[src/rtl/program_counter.sv]
// Hack 16-bit program counter with run/halt FSM and wrap flag.
// Optional return-address stack is built when PC_STACK_EN is defined.
module program_counter #(
  parameter int WIDTH        = 16,
  parameter int RESET_VECTOR = 0,
  parameter int STACK_DEPTH  = 4
) (
  input  logic             clk,
  input  logic             rst_n,
  input  logic             clr,
  input  logic             load,
  input  logic [WIDTH-1:0] in,
  input  logic             inc,
  input  logic             halt,
  input  logic             push,
  input  logic             pop,
  output logic [WIDTH-1:0] out,
  output logic             running,
  output logic             wrapped,
  output logic             stk_err
);

  typedef enum logic [1:0] {
    BOOT   = 2'd0,
    RUN    = 2'd1,
    HALTED = 2'd2
  } state_e;

  localparam logic [WIDTH-1:0] RV   = WIDTH'(RESET_VECTOR);
  localparam logic [WIDTH-1:0] ONES = '1;

  state_e           state_q, state_d;
  logic [WIDTH-1:0] out_q, out_d;
  logic             running_q, running_d;
  logic             wrapped_q, wrapped_d;

  logic             push_req, pop_req;
  logic             en_ctl;
  logic             do_clr, do_push, do_pop;
  logic             do_load, do_inc;

`ifdef PC_STACK_EN
  localparam int AW = (STACK_DEPTH > 1) ? $clog2(STACK_DEPTH) : 1;
  localparam int SW = AW + 1;

  logic [WIDTH-1:0] stack_q [STACK_DEPTH];
  logic [WIDTH-1:0] stack_d [STACK_DEPTH];
  logic [SW-1:0]    sp_q, sp_d;
  logic             stk_err_q, stk_err_d;
  logic             full, empty;
  logic [AW-1:0]    top_idx;

  assign push_req = push;
  assign pop_req  = pop;
  assign full     = (sp_q == SW'(STACK_DEPTH));
  assign empty    = (sp_q == '0);
  assign top_idx  = sp_q[AW-1:0] - 1'b1;
  assign stk_err  = stk_err_q;
`else
  logic unused_stk;
  localparam int unused_depth = STACK_DEPTH;

  assign push_req   = 1'b0;
  assign pop_req    = 1'b0;
  assign unused_stk = ^{push, pop};
  assign stk_err    = 1'b0;
`endif

  assign out     = out_q;
  assign running = running_q;
  assign wrapped = wrapped_q;

  // Resolve which single control acts this cycle
  always_comb begin
    en_ctl  = (state_q != BOOT);
    do_clr  = en_ctl && clr;
    do_push = en_ctl && !clr && push_req;
    do_pop  = en_ctl && !clr && !push_req && pop_req;
    do_load = en_ctl && !clr && !push_req
              && !pop_req && load;
    do_inc  = (state_q == RUN) && !clr
              && !push_req && !pop_req
              && !load && inc;
  end

  // FSM state register
  always_ff @(posedge clk or negedge rst_n) begin
    if (!rst_n) begin
      state_q <= BOOT;
    end else begin
      state_q <= state_d;
    end
  end

  // FSM next state
  always_comb begin
    state_d = state_q;
    unique case (state_q)
      BOOT: begin
        state_d = RUN;
      end
      RUN: begin
        if (halt) begin
          state_d = HALTED;
        end
      end
      HALTED: begin
        if (clr || load || push_req || pop_req) begin
          state_d = RUN;
        end
      end
      default: begin
        state_d = BOOT;
      end
    endcase
  end

  // FSM output: running tracks the state being entered
  always_comb begin
    running_d = (state_d == RUN);
  end

  // PC datapath, wrap detect and stack next-state
  always_comb begin
    out_d     = out_q;
    wrapped_d = 1'b0;
`ifdef PC_STACK_EN
    sp_d      = sp_q;
    stk_err_d = stk_err_q;
    for (int i = 0; i < STACK_DEPTH; i++) begin
      stack_d[i] = stack_q[i];
    end
`endif
    unique case (1'b1)
      do_clr: begin
        out_d = RV;
`ifdef PC_STACK_EN
        sp_d      = '0;
        stk_err_d = 1'b0;
`endif
      end
`ifdef PC_STACK_EN
      do_push: begin
        out_d = in;
        if (full) begin
          stk_err_d = 1'b1;
        end else begin
          stack_d[sp_q[AW-1:0]] = out_q + 1'b1;
          sp_d = sp_q + 1'b1;
        end
      end
      do_pop: begin
        if (empty) begin
          stk_err_d = 1'b1;
        end else begin
          out_d = stack_q[top_idx];
          sp_d  = sp_q - 1'b1;
        end
      end
`endif
      do_load: begin
        out_d = in;
      end
      do_inc: begin
        out_d     = out_q + 1'b1;
        wrapped_d = (out_q == ONES);
      end
      default: begin
      end
    endcase
  end

  // PC and status flags
  always_ff @(posedge clk or negedge rst_n) begin
    if (!rst_n) begin
      out_q     <= RV;
      running_q <= 1'b0;
      wrapped_q <= 1'b0;
    end else begin
      out_q     <= out_d;
      running_q <= running_d;
      wrapped_q <= wrapped_d;
    end
  end

`ifdef PC_STACK_EN
  // Return stack, pointer and sticky error
  always_ff @(posedge clk or negedge rst_n) begin
    if (!rst_n) begin
      sp_q      <= '0;
      stk_err_q <= 1'b0;
      for (int i = 0; i < STACK_DEPTH; i++) begin
        stack_q[i] <= '0;
      end
    end else begin
      sp_q      <= sp_d;
      stk_err_q <= stk_err_d;
      for (int i = 0; i < STACK_DEPTH; i++) begin
        stack_q[i] <= stack_d[i];
      end
    end
  end
`endif

endmodule

[config.mk]
export PLATFORM = ihp-sg13g2
export DESIGN_NAME = program_counter
export DESIGN_NICKNAME = d
export VERILOG_FILES = /design/src/rtl/program_counter.sv
export SDC_FILE = /design/constraint.sdc
export NUM_CORES = 1
export LEC_CHECK = 0
export BUFFER_PORTS_ARGS = -buffer_cell sg13g2_buf_2
export CAP_MARGIN = 0
export CORE_MARGIN = 18
export CORE_UTILIZATION = 52
export DETAILED_ROUTE_END_ITERATION = 6
export HOLD_SLACK_MARGIN = 0.08
export PLACE_DENSITY = 0.81
export SLEW_MARGIN = 5
export SYNTH_ARGS = -nofsm -noshare
export SYNTH_HDL_FRONTEND = slang
export SYNTH_SLANG_ARGS = --single-unit
[constraint.sdc]
create_clock -name clk -period 1.1 [get_ports clk]
set_input_delay 0 -clock clk [delete_from_list [all_inputs] [get_ports clk]]
set_output_delay 0 -clock clk [all_outputs]
set_load 0.01 [all_outputs]
Word level (Yosys, flattened, before mapping)
Cells that the tools add are included.
{"block": "classes", "n_addsub": 1, "eq_ne": 4, "muxes": 5, "reduce_logical": 12}
{"operator": "one-hot mux 16 bit (3 select lines)", "n": 1}
{"operator": "adder 16 x 1 -> 16 bit, second input constant", "n": 1}
{"operator": "== test 16 bit, second input constant", "n": 1}
{"operator": "logical AND 1 bit", "n": 6}
{"operator": "one-hot mux 2 bit (3 select lines)", "n": 1}
{"operator": "== test 2 x 1 -> 1 bit, second input constant", "n": 2}
{"operator": "2-to-1 mux 2 bit", "n": 2}
{"operator": "nonzero test 3 bit", "n": 1}
{"operator": "== test 2 bit, second input constant", "n": 1}
{"operator": "zero test 1 bit", "n": 2}
{"operator": "zero test 2 bit", "n": 1}
{"operator": "nonzero test 2 bit", "n": 1}
{"operator": "logical OR 1 bit", "n": 1}
{"operator": "2-to-1 mux 1 bit", "n": 1}
{"block": "totals", "reg_bits": 20, "inputBits": 24, "out_inout_bits": 19, "wordCells": 26}

Longest topological paths before layout
Gate-level depths: netlist of the first run.
{"block": "logic_depth", "depth_word": 5, "ltp_mapped": 6, "ltp_nobuf": 4}

Worst setup path before layout of the first run
OpenSTA, ideal clock, no wires.
{"block": "synth_timing", "path_type": "register to register", "startpoint": "reg out_q[0] (netlist: out[0])", "endpoint": "reg out_q[15] (netlist: out[15])", "setup_time_ps": 121, "arrival_ps": 888, "required_ps": 979, "setup_slack_ps": 91, "stages_incl_launch_ff": 6, "n_path_buf": 1, "synth_period_minus_slack_ps": 1009, "cell_sequence": "dfrbpq_1 -> and4_1 -> buf_8 -> nand4_1 -> or4_1 -> nand4_1"}
{"block": "synth_via", "elab_chain_len": 2}
{"element": "start, declared", "line": "33", "rtl": "logic [WIDTH-1:0] out_q, out_d;"}
{"element": "start signal, assigned", "line": "180", "rtl": "out_q <= out_d;"}
{"element": "adder 16 x 1 -> 16 bit", "line": "165", "rtl": "out_d = out_q + 1'b1;"}
{"element": "one-hot mux 16 bit (3 select lines)", "line": "134", "rtl": "unique case (1'b1)"}
Every way passes these cells.
A chain may end at the register's enable or synchronous reset.

Worst setup path after layout of the first run
{"block": "layout_timing", "startpoint": "reg out_q[10] (netlist: out[10])", "endpoint": "reg out_q[13] (netlist: out[13])"}
Same word-level chain as after synthesis.

==> results.sh, run 1 <==
export IMPL_status="complete, no violations"
export IMPL_rows=17
export IMPL_ctsHtreeMaxLevel=2
export IMPL_seq_power_share=0.607
export IMPL_drt_antenna_violating_nets=0
export IMPL_port_buffers=39
export IMPL_yosysTopAreaCellShare=0.418
export IMPL_dpl_cell_area_um2=2630
export IMPL_syn_nets=179
export IMPL_firstDrtPassIters=4
export IMPL_grt_pass1_wl_um=8580
export IMPL_clock_sinks=19
export IMPL_drt_wl_total_um=5250
export IMPL_finalHoldViolations=0
export IMPL_path_class="register to register"
export IMPL_crit_fanout=5
export IMPL_grt_pass1_vias=1396
export IMPL_use_metal3=0.0998
export IMPL_slew_headroom=0.907
export IMPL_p_leak_nw=90.8
export IMPL_clk_latency_ns=0.18
export IMPL_critical_path_max_stage_delay_ns=0.23
export IMPL_tns_ns=0
export IMPL_die_w_um=101
export IMPL_max_cap_violations=0
export IMPL_numCtsBuffers=5
export IMPL_grt_ovfl_total=0
export IMPL_power_frac_clock=0.118
export IMPL_powerDensity_nw_per_um2=669
export IMPL_fp_dieH_um=101
export IMPL_final_nets=253
export IMPL_fin_area_um2=2980
export IMPL_synthToLayoutAreaGrowth_pct=33.8
export IMPL_worstPathRequired_ns=1.16
export IMPL_hold_path_class="input pin to register"
export IMPL_nWellTaps=0
export IMPL_syn_inst=155
export IMPL_hold_slack_ns=0.118
export IMPL_grt_use_metal2=0.202
export IMPL_synth_most_common_cell="dfrbpq_1"
export IMPL_start_kind="register"
export IMPL_synth_area_leaders="dfrbpq_1, nand4_1, nand3_1, nand2_1, nand3b_1"
export IMPL_nFillCells=214
export IMPL_fmax_mhz=983
export IMPL_tightest_slew_ns=0.233
export IMPL_ys_types=30
export IMPL_core_area_um2=4160
export IMPL_skew_ns=0.00581
export IMPL_vdd_drop_max_mv=5.20
export IMPL_layout_drive_gt1_share=0.246
export IMPL_clkTransAtPathRegs_ns=0.06
export IMPL_multi_input_area_um2=1110
export IMPL_worstSetupEndpointType="register"
export IMPL_power_internal_mw=1.46
export IMPL_wire_per_inst_um=23.0
export IMPL_clockBufferDepth=2
export IMPL_crit_slowest_cell="and4_2"
export IMPL_place_congestion=0.508
export IMPL_vias=1410
export IMPL_hold_path_depth=4
export IMPL_synth_common_cells="dfrbpq_1, nand2_1, nand3_1"
export IMPL_drc=0
export IMPL_grt_usage=0.0732
export IMPL_antenna_found_initial=0
export IMPL_io_pins=43
export IMPL_drv_slew=0
export IMPL_crit_top_cell="nand4_1"
export IMPL_grt_max_degree=9
export IMPL_p_sw_frac=0.267
export IMPL_critical_path_arrival_ns=1.07
export IMPL_cts_root_buf="buf_2"
export IMPL_place_hpwl_um=4050
export IMPL_path_cells="and4_2 -> nand4_1 -> buf_1 -> nand3_1 -> nand4_1"
export IMPL_synth_ff_type="dfrbpq_1"
export IMPL_syn_avg_cell_area_um2=14.4
export IMPL_top_usage_layer="Metal2"
export IMPL_ys_warn_count=1
export IMPL_start_util=0.534
export IMPL_period_needed_ns=1.02
export IMPL_metal4_usage=0.00658
export IMPL_switching_power_mw=0.532
export IMPL_die_area_um2=10300
export IMPL_combPwrFrac=0.275
export IMPL_cts_tree="done"
export IMPL_ys_seq_area_frac=0.418
export IMPL_antenna_cells=0
export IMPL_yosys_area_top_type="dfrbpq_1"
export IMPL_vias_per_cell=6.18
export IMPL_grt_setup_unrepaired="no"
export IMPL_regArea_um2=936
export IMPL_synth_seq_cells=19
export IMPL_drv_fanout=0
export IMPL_finalSetupViolCount=0
export IMPL_rr_worst_depth=5
export IMPL_mappedNetlistArea_um2=2220
export IMPL_finalCritPeriodShare=0.925
export IMPL_drtIter0Drc=147
-- state kept, by name (all words and copies together) (netlist names) --
| signal | flops |
|---|---|
| out | 16 |
| wrapped | 1 |
| state_q | 2 |
-- kinds of logic (layout without fill, tap and decap cells) --
group | after synthesis | in the layout | synth area share
simple gates | 81 | 81 | 0.361
compound gates | 31 | 31 | 0.138
buf+inv | 23 | 96 | 0.0799
flops | 19 | 19 | 0.418
other cells | 1 | 1 | 0.00326
-- stage by stage --
step	util	cells	setup WS, ns	power, mW
after floorplan	-	155	0.0905	1.48
after global placement	0.631	204	0.0949	1.69
after detailed placement	0.631	204	0.0224	1.72
after CTS	0.711	228	0.0152	1.99
after global routing	0.715	228	0.00457	2.10
final	0.715	228	0.0830	1.99
-- placed cells by master (no fill, tap or decap), drive strengths merged --
master	n
buf	65
a22oi	9
and4	3
nand3b	8
nor2	7
o21ai	11
nand4	12
dfrbpq	19
tielo	1
nand2	14
inv	14
a221oi	1
and2	2
a21oi	9
or4	2
dlygate4sd3	17
a21o	1
nor4	4
nor3	5
and3	2
or2	4
nand2b	1
nand3	14
nor2b	3
-- metal layers --
metal,part of all wire,wire length [µm],vias to the layer above
Metal5,0,0,-
Metal4,0.076,398,0
Metal3,0.39,2060,63
Metal2,0.53,2790,627
Metal1,-,-,720
-- worst paths after layout --
kind / start / end / slack (ns)
setup / recovery: out[10] / out[13] / 0.08
setup reg to reg: out[10] / out[13] / 0.08
min in group asynchronous: rst_n / state_q[0] / 0.42
max in group asynchronous: rst_n / out[5] / 0.39
hold reg to reg: out[3] / out[3] / 0.33
hold / removal: clr / state_q[1] / 0.12
-- worst max-delay path: cells and delay by family, from the launching register on --
kind / cells / cell delay, ns
buffers and inverters: 1 / 0.12
flip-flops: 1 / 0.22
AND/OR/NAND/NOR: 4 / 0.57
-- power groups by stage --
stage | combinational, mW | sequential [mW] | clock [mW]
floorplan | 0.233 | 1.24 | 0
global placement | 0.482 | 1.21 | 0
detailed placement | 0.503 | 1.22 | 0
CTS | 0.542 | 1.20 | 0.247
global route | 0.603 | 1.22 | 0.279
finish | 0.547 | 1.21 | 0.235
-- repair_timing --
action	CTS	global route
pin swaps	1	3
setup endpoints to repair	1	9
setup buffers	1	0
gates resized for setup	0	7
hold buffers	17	0
endpoints found under the hold margin	22	0
-- final cells by class --
cell class,instances,share of cell area
Multi-Input combinational cell,112,0.373
Sequential cell,19,0.314
Timing Repair Buffer,77,0.269
Inverter,13,0.0238
Clock buffer,5,0.0152
Tie cell,1,0.00244
Clock inverter,1,0.00183
No activity file was read; power rests on OpenSTA's default activity.
==> run 2, diff against run 1 <==
--- a/config.mk
+++ b/config.mk
@@ -5,8 +5,8 @@
 export SDC_FILE = /design/constraint.sdc
 export NUM_CORES = 1
 export LEC_CHECK = 0
-export BUFFER_PORTS_ARGS = -buffer_cell sg13g2_buf_2
-export CAP_MARGIN = 0
+export BUFFER_PORTS_ARGS = -buffer_cell sg13g2_buf_4
+export CAP_MARGIN = 20
 export CORE_MARGIN = 18
 export CORE_UTILIZATION = 52
 export DETAILED_ROUTE_END_ITERATION = 6
==> run 2 against run 1 <==
Sequential cell count did not move. Clock power rose by 3%. Global-route usage down 0.070 points. Non-clock buffer count up 3. Cell count grew 1.3%. Routed wire length is 0.48% higher. Register-to-register slack worse by 0.03 ns. Critical endpoint unchanged. Largest power group unchanged.
==> results.sh, run 2 (synthesis gave the netlist of run 1 again) <==
export IMPL_tightest_slew_ns=0.221
export IMPL_combPwrFrac=0.298
export IMPL_clk_latency_ns=0.20
export IMPL_crit_top_cell="nand4_1"
export IMPL_crit_slowest_cell="and4_2"
export IMPL_fp_dieH_um=101
export IMPL_finalHoldViolations=0
export IMPL_final_instance_count_excl_fill=231
export IMPL_clock_sinks=19
export IMPL_rr_startpoint="out[3]"
export IMPL_largest_reg_flops=16
export IMPL_firstDrtPassIters=4
export IMPL_critical_path_max_stage_delay_ns=0.24
export IMPL_slew_headroom=0.912
export IMPL_powerDensity_nw_per_um2=646
export IMPL_start_kind="register"
export IMPL_drt_antenna_violating_nets=0
export IMPL_drc=0
export IMPL_critical_path_arrival_ns=1.12
export IMPL_dr_wl_metal4_um=390
export IMPL_start_util=0.534
export IMPL_dp_cells=202
export IMPL_place_hpwl_um=3990
export IMPL_drv_slew=0
export IMPL_p_sw_frac=0.262
export IMPL_layout_drive_gt1_share=0.255
export IMPL_grt_setup_unrepaired="no"
export IMPL_clockBufferDepth=2
export IMPL_holdCritStartpoint="clr"
export IMPL_wl_metal2_um=2840
export IMPL_startpoint="out[3]"
export IMPL_vdd_drop_max_mv=8.79
export IMPL_core_area_um2=4160
export IMPL_nWellTaps=0
export IMPL_antenna_found_initial=0
export IMPL_drv_fanout=0
export IMPL_tns_ns=0
export IMPL_place_congestion=0.508
export IMPL_p_leak_nw=84.9
export IMPL_layout_commonest_cell="buf_4"
export IMPL_fmax_mhz=955
export IMPL_path_cells="and4_2 -> nand4_1 -> buf_1 -> nand3b_1 -> nand4_1"
export IMPL_worstSetupEndpointType="register"
export IMPL_vias_per_cell=6.22
export IMPL_finalSetupViolCount=0
export IMPL_worstPathRequired_ns=1.17
export IMPL_drtIter0Drc=130
export IMPL_power_internal_mw=1.53
export IMPL_seq_power_share=0.586
export IMPL_finalCritPeriodShare=0.952
export IMPL_drt_wl_total_um=5280
export IMPL_grt_ovfl_total=0
export IMPL_die_area_um2=10300
export IMPL_max_cap_violations=0
export IMPL_power_frac_clock=0.117
export IMPL_numCtsBuffers=5
export IMPL_die_w_um=101
export IMPL_wire_per_inst_um=22.8
export IMPL_path_class="register to register"
export IMPL_final_nets=256
export IMPL_rows=17
export IMPL_skew_ns=0.0122
export IMPL_cts_root_buf="buf_2"
export IMPL_port_buffers=39
export IMPL_synthToLayoutAreaGrowth_pct=44.5
export IMPL_hold_path_class="input pin to register"
export IMPL_io_pins=43
export IMPL_grt_pass1_vias=1343
export IMPL_grt_pass1_wl_um=8400
export IMPL_antenna_cells=0
export IMPL_period_needed_ns=1.05
export IMPL_mostFrequentLayoutCells="buf_4, dlygate4sd3_1, buf_1"
export IMPL_cts_tree="done"
export IMPL_status="complete, no violations"
export IMPL_grt_usage=0.0725
export IMPL_clkTransAtPathRegs_ns=0.06
export IMPL_wl_metal3_um=2020
export IMPL_crit_fanout=6
export IMPL_ctsHtreeMaxLevel=2
export IMPL_switching_power_mw=0.543
export IMPL_grt_max_degree=9
export IMPL_vias=1436
run 2: changes by cell type in the layout (fill, tap and decap cells not counted):
cell           change
buf_4             +37
buf_2             -35
a21o_1             -1
dlygate4sd3_1      +1
a21o_2             +1
run 2: final timing paths:
check,end,slack [ns],depth (start not counted)
min in group asynchronous,out[11],0.36,2
hold reg to reg,wrapped,0.34,2
setup reg to reg,out[13],0.05,5
max in group asynchronous,out[14],0.45,3
hold / removal,out[10],0.13,4
setup / recovery,out[13],0.05,5
run 2: per-stage QoR:
step / power [mW] / utilization / area [µm²] / hold slack [ns] / worst slack [ns]
6_report: 2.08 / 0.772 / 3220 / 0.128 / 0.0532
5_1_grt: 2.19 / 0.772 / 3220 / 0.132 / 0.00196
4_1_cts: 2.06 / 0.759 / 3160 / 0.120 / 0.00286
3_5_place_dp: 1.78 / 0.677 / 2820 / 0.160 / 0.0409
3_3_place_gp: 1.75 / 0.677 / 2820 / 0.158 / 0.0834
2_1_floorplan: 1.48 / - / 2220 / 0.0935 / 0.0905
run 2: repair_timing:
item,in CTS,in global routing
setup buffers,0,5
endpoints found under the hold margin,20,0
hold buffers,18,0
resized for setup,0,8
setup endpoints to repair,0,10
run 2: layout make-up:
type / instances / area [µm²]
tie cells: 1 / 7.26
fillers: 186 / 949
multi-input cells: 112 / 1110
clock inverters: 1 / 5.44
flip-flops and latches: 19 / 936
inverters: 13 / 70.8
clock buffers: 5 / 45.4
repair buffers: 80 / 1040
run 2: layer usage:
layer	global-route usage	up-vias	share of wire
Metal1	-	727	-
Metal2	0.201	638	0.54
Metal3	0.101	67	0.38
Metal4	0.00282	4	0.074
Metal5	0	-	0.0047
run 2: worst max-delay path, delay by kind of cell (launching register included):
kind,cells,cell delay [ns]
buf+inv,1,0.12
flops,1,0.23
simple gates,4,0.58
run 2: power groups by stage:
stage	registers (mW)	clock network, mW	logic [mW]
finish	1.22	0.242	0.619
floorplan	1.24	0	0.233
global route	1.23	0.274	0.680
CTS	1.21	0.251	0.603
global placement	1.22	0	0.535
detailed placement	1.22	0	0.553
==> run 3, diff against run 2 <==
--- a/config.mk
+++ b/config.mk
@@ -8,10 +8,10 @@
 export BUFFER_PORTS_ARGS = -buffer_cell sg13g2_buf_4
 export CAP_MARGIN = 20
 export CORE_MARGIN = 18
-export CORE_UTILIZATION = 52
+export CORE_UTILIZATION = 55
 export DETAILED_ROUTE_END_ITERATION = 6
 export HOLD_SLACK_MARGIN = 0.08
-export PLACE_DENSITY = 0.81
+export PLACE_DENSITY = 0.85
 export SLEW_MARGIN = 5
 export SYNTH_ARGS = -nofsm -noshare
 export SYNTH_HDL_FRONTEND = slang
==> constraint.sdc (replaced) <==
create_clock -name clk -period 1.28 [get_ports clk]
set_input_delay 0 -clock clk [delete_from_list [all_inputs] [get_ports clk]]
set_output_delay 0 -clock clk [all_outputs]
set_load 0.01 [all_outputs]
==> run 3 against run 2 <==
Sequential cell count unchanged. Die area decreased by 3.5%. Via count fell by 0.21%. Worst setup slack better by 0.059 ns. Sequential power decreased by 13%. Routed wire length is 2.4% higher.
==> results.sh, run 3 (synthesis gave the netlist of run 1 again) <==
export IMPL_tightest_slew_ns=0.241
export IMPL_rows=16
export IMPL_period_needed_ns=1.17
export IMPL_synthToLayoutAreaGrowth_pct=41.2
export IMPL_path_cells="nand3b_1 -> buf_1 -> buf_1 -> nor4_1 -> a22oi_1 -> o21ai_1"
export IMPL_place_congestion=0.509
export IMPL_grt_ovfl_total=0
export IMPL_grt_setup_unrepaired="no"
export IMPL_powerDensity_nw_per_um2=564
export IMPL_port_buffers=39
export IMPL_numCtsBuffers=5
export IMPL_antenna_cells=0
export IMPL_core_area_um2=3800
export IMPL_ctsHtreeMaxLevel=2
export IMPL_worstSetupEndpointType="register"
export IMPL_clockBufferDepth=2
export IMPL_final_nets=247
export IMPL_setup_slack_ns=0.112
export IMPL_nWellTaps=0
export IMPL_fmax_mhz=856
export IMPL_grt_pass1_vias=1326
export IMPL_hold_slack_ns=0.118
export IMPL_layout_commonest_cell="buf_4"
export IMPL_crit_top_cell="buf_1"
export IMPL_p_leak_nw=66.5
export IMPL_crit_fanout=6
export IMPL_finalHoldViolations=0
export IMPL_p_total_mw=1.77
export IMPL_tns_ns=0
export IMPL_cts_root_buf="buf_2"
export IMPL_slew_headroom=0.904
export IMPL_drtIter0Drc=190
export IMPL_mostFrequentLayoutCells="buf_4, dlygate4sd3_1, dfrbpq_1"
export IMPL_cts_tree="done"
export IMPL_drt_antenna_violating_nets=0
export IMPL_status="complete, no violations"
export IMPL_vias_per_cell=6.45
export IMPL_fin_area_um2=3140
export IMPL_vias=1433
export IMPL_start_kind="register"
export IMPL_grt_usage=0.0783
export IMPL_pre_cts_slack_ns=0.174
export IMPL_path_class="register to register"
export IMPL_firstDrtPassIters=4
export IMPL_die_area_um2=9920
export IMPL_clock_sinks=19
export IMPL_skew_ns=0.0125
export IMPL_drv_fanout=0
export IMPL_dpl_cell_area_um2=2760
export IMPL_drc=0
export IMPL_crit_slowest_cell="dfrbpq_1"
export IMPL_critPathBufInv=2
export IMPL_hold_path_class="input pin to register"
export IMPL_rr_worst_depth=6
export IMPL_critical_path_arrival_ns=1.24
export IMPL_start_util=0.585
export IMPL_hold_path_depth=5
export IMPL_grt_pass1_wl_um=8320
export IMPL_largest_reg_flops=16
export IMPL_drv_slew=0
export IMPL_die_w_um=99.6
export IMPL_clk_latency_ns=0.20
export IMPL_finalCritPeriodShare=0.913
export IMPL_grt_max_degree=9
export IMPL_fp_dieH_um=99.6
export IMPL_path_delay_family="simple AND/OR/NAND/NOR gates"
export IMPL_worstSetupPathDepth=6
export IMPL_place_hpwl_um=3910
export IMPL_drt_wl_total_um=5400
export IMPL_vdd_drop_max_mv=7.85
export IMPL_antenna_found_initial=0
export IMPL_wire_per_inst_um=24.3
export IMPL_max_cap_violations=0
export IMPL_layout_drive_gt1_share=0.221
export IMPL_finalSetupViolCount=0
export IMPL_clkTransAtPathRegs_ns=0.06
export IMPL_io_pins=43
export IMPL_critical_path_max_stage_delay_ns=0.26
export IMPL_worstPathRequired_ns=1.35
==> run 3: cell types whose count changed in the layout (fill, tap and decap cells not counted), sizes merged <==
cell,before,now
buf,67,57
dlygate4sd3,18,19
==> run 3: final timing paths <==
kind / from / end / slack, ns
max: state_q[0] / out[8] / 0.11
min: in[10] / out[10] / 0.12
max reg2reg: state_q[0] / out[8] / 0.11
min reg2reg: out[15] / wrapped / 0.34
max in group asynchronous: rst_n / out[14] / 0.60
min in group asynchronous: rst_n / state_q[0] / 0.37
==> run 3: routing by layer <==
layer   routed length, µm  track usage  vias up
Metal3               2100        0.109       88
Metal5                 13            0        -
Metal1                  -            -      710
Metal4                413      0.00507        2
Metal2               2870        0.213      633
==> run 3: area by class of cell <==
| type | instances | area, µm² |
|---|---|---|
| Clock buffer | 5 | 45.4 |
| Clock inverter | 1 | 5.44 |
| Fill cell | 158 | 662 |
| Inverter | 13 | 70.8 |
| Multi-Input combinational cell | 112 | 1110 |
| Sequential cell | 19 | 931 |
| Tie cell | 1 | 7.26 |
| Timing Repair Buffer | 71 | 973 |
==> run 3: timing repair <==
action | 4_1_cts | 5_1_grt
endpoints found under the hold margin | 20 | 1
setup buffers | 0 | 3
hold buffers | 18 | 1
gates resized for setup | 0 | 0
setup endpoints to repair | 0 | 1
==> run 3: worst register-to-register path: cells and delay by family (launching register included) <==
kind | cells | stage delay, ns
buf+inv | 2 | 0.25
compound gates | 2 | 0.15
simple gates | 2 | 0.38
flops | 1 | 0.26
==> run 3: through the flow <==
stage,utilization,std cells
floorplan,-,155
global placement,0.725,194
detailed placement,0.725,194
CTS,0.816,218
global route,0.826,222
finish,0.826,222
==> run 3: power breakdown <==
| group | internal (mW) | switching (mW) |
|---|---|---|
| clock | 0.0802 | 0.133 |
| combinational | 0.263 | 0.231 |
| sequential | 0.955 | 0.110 |
| total | 1.30 | 0.473 |
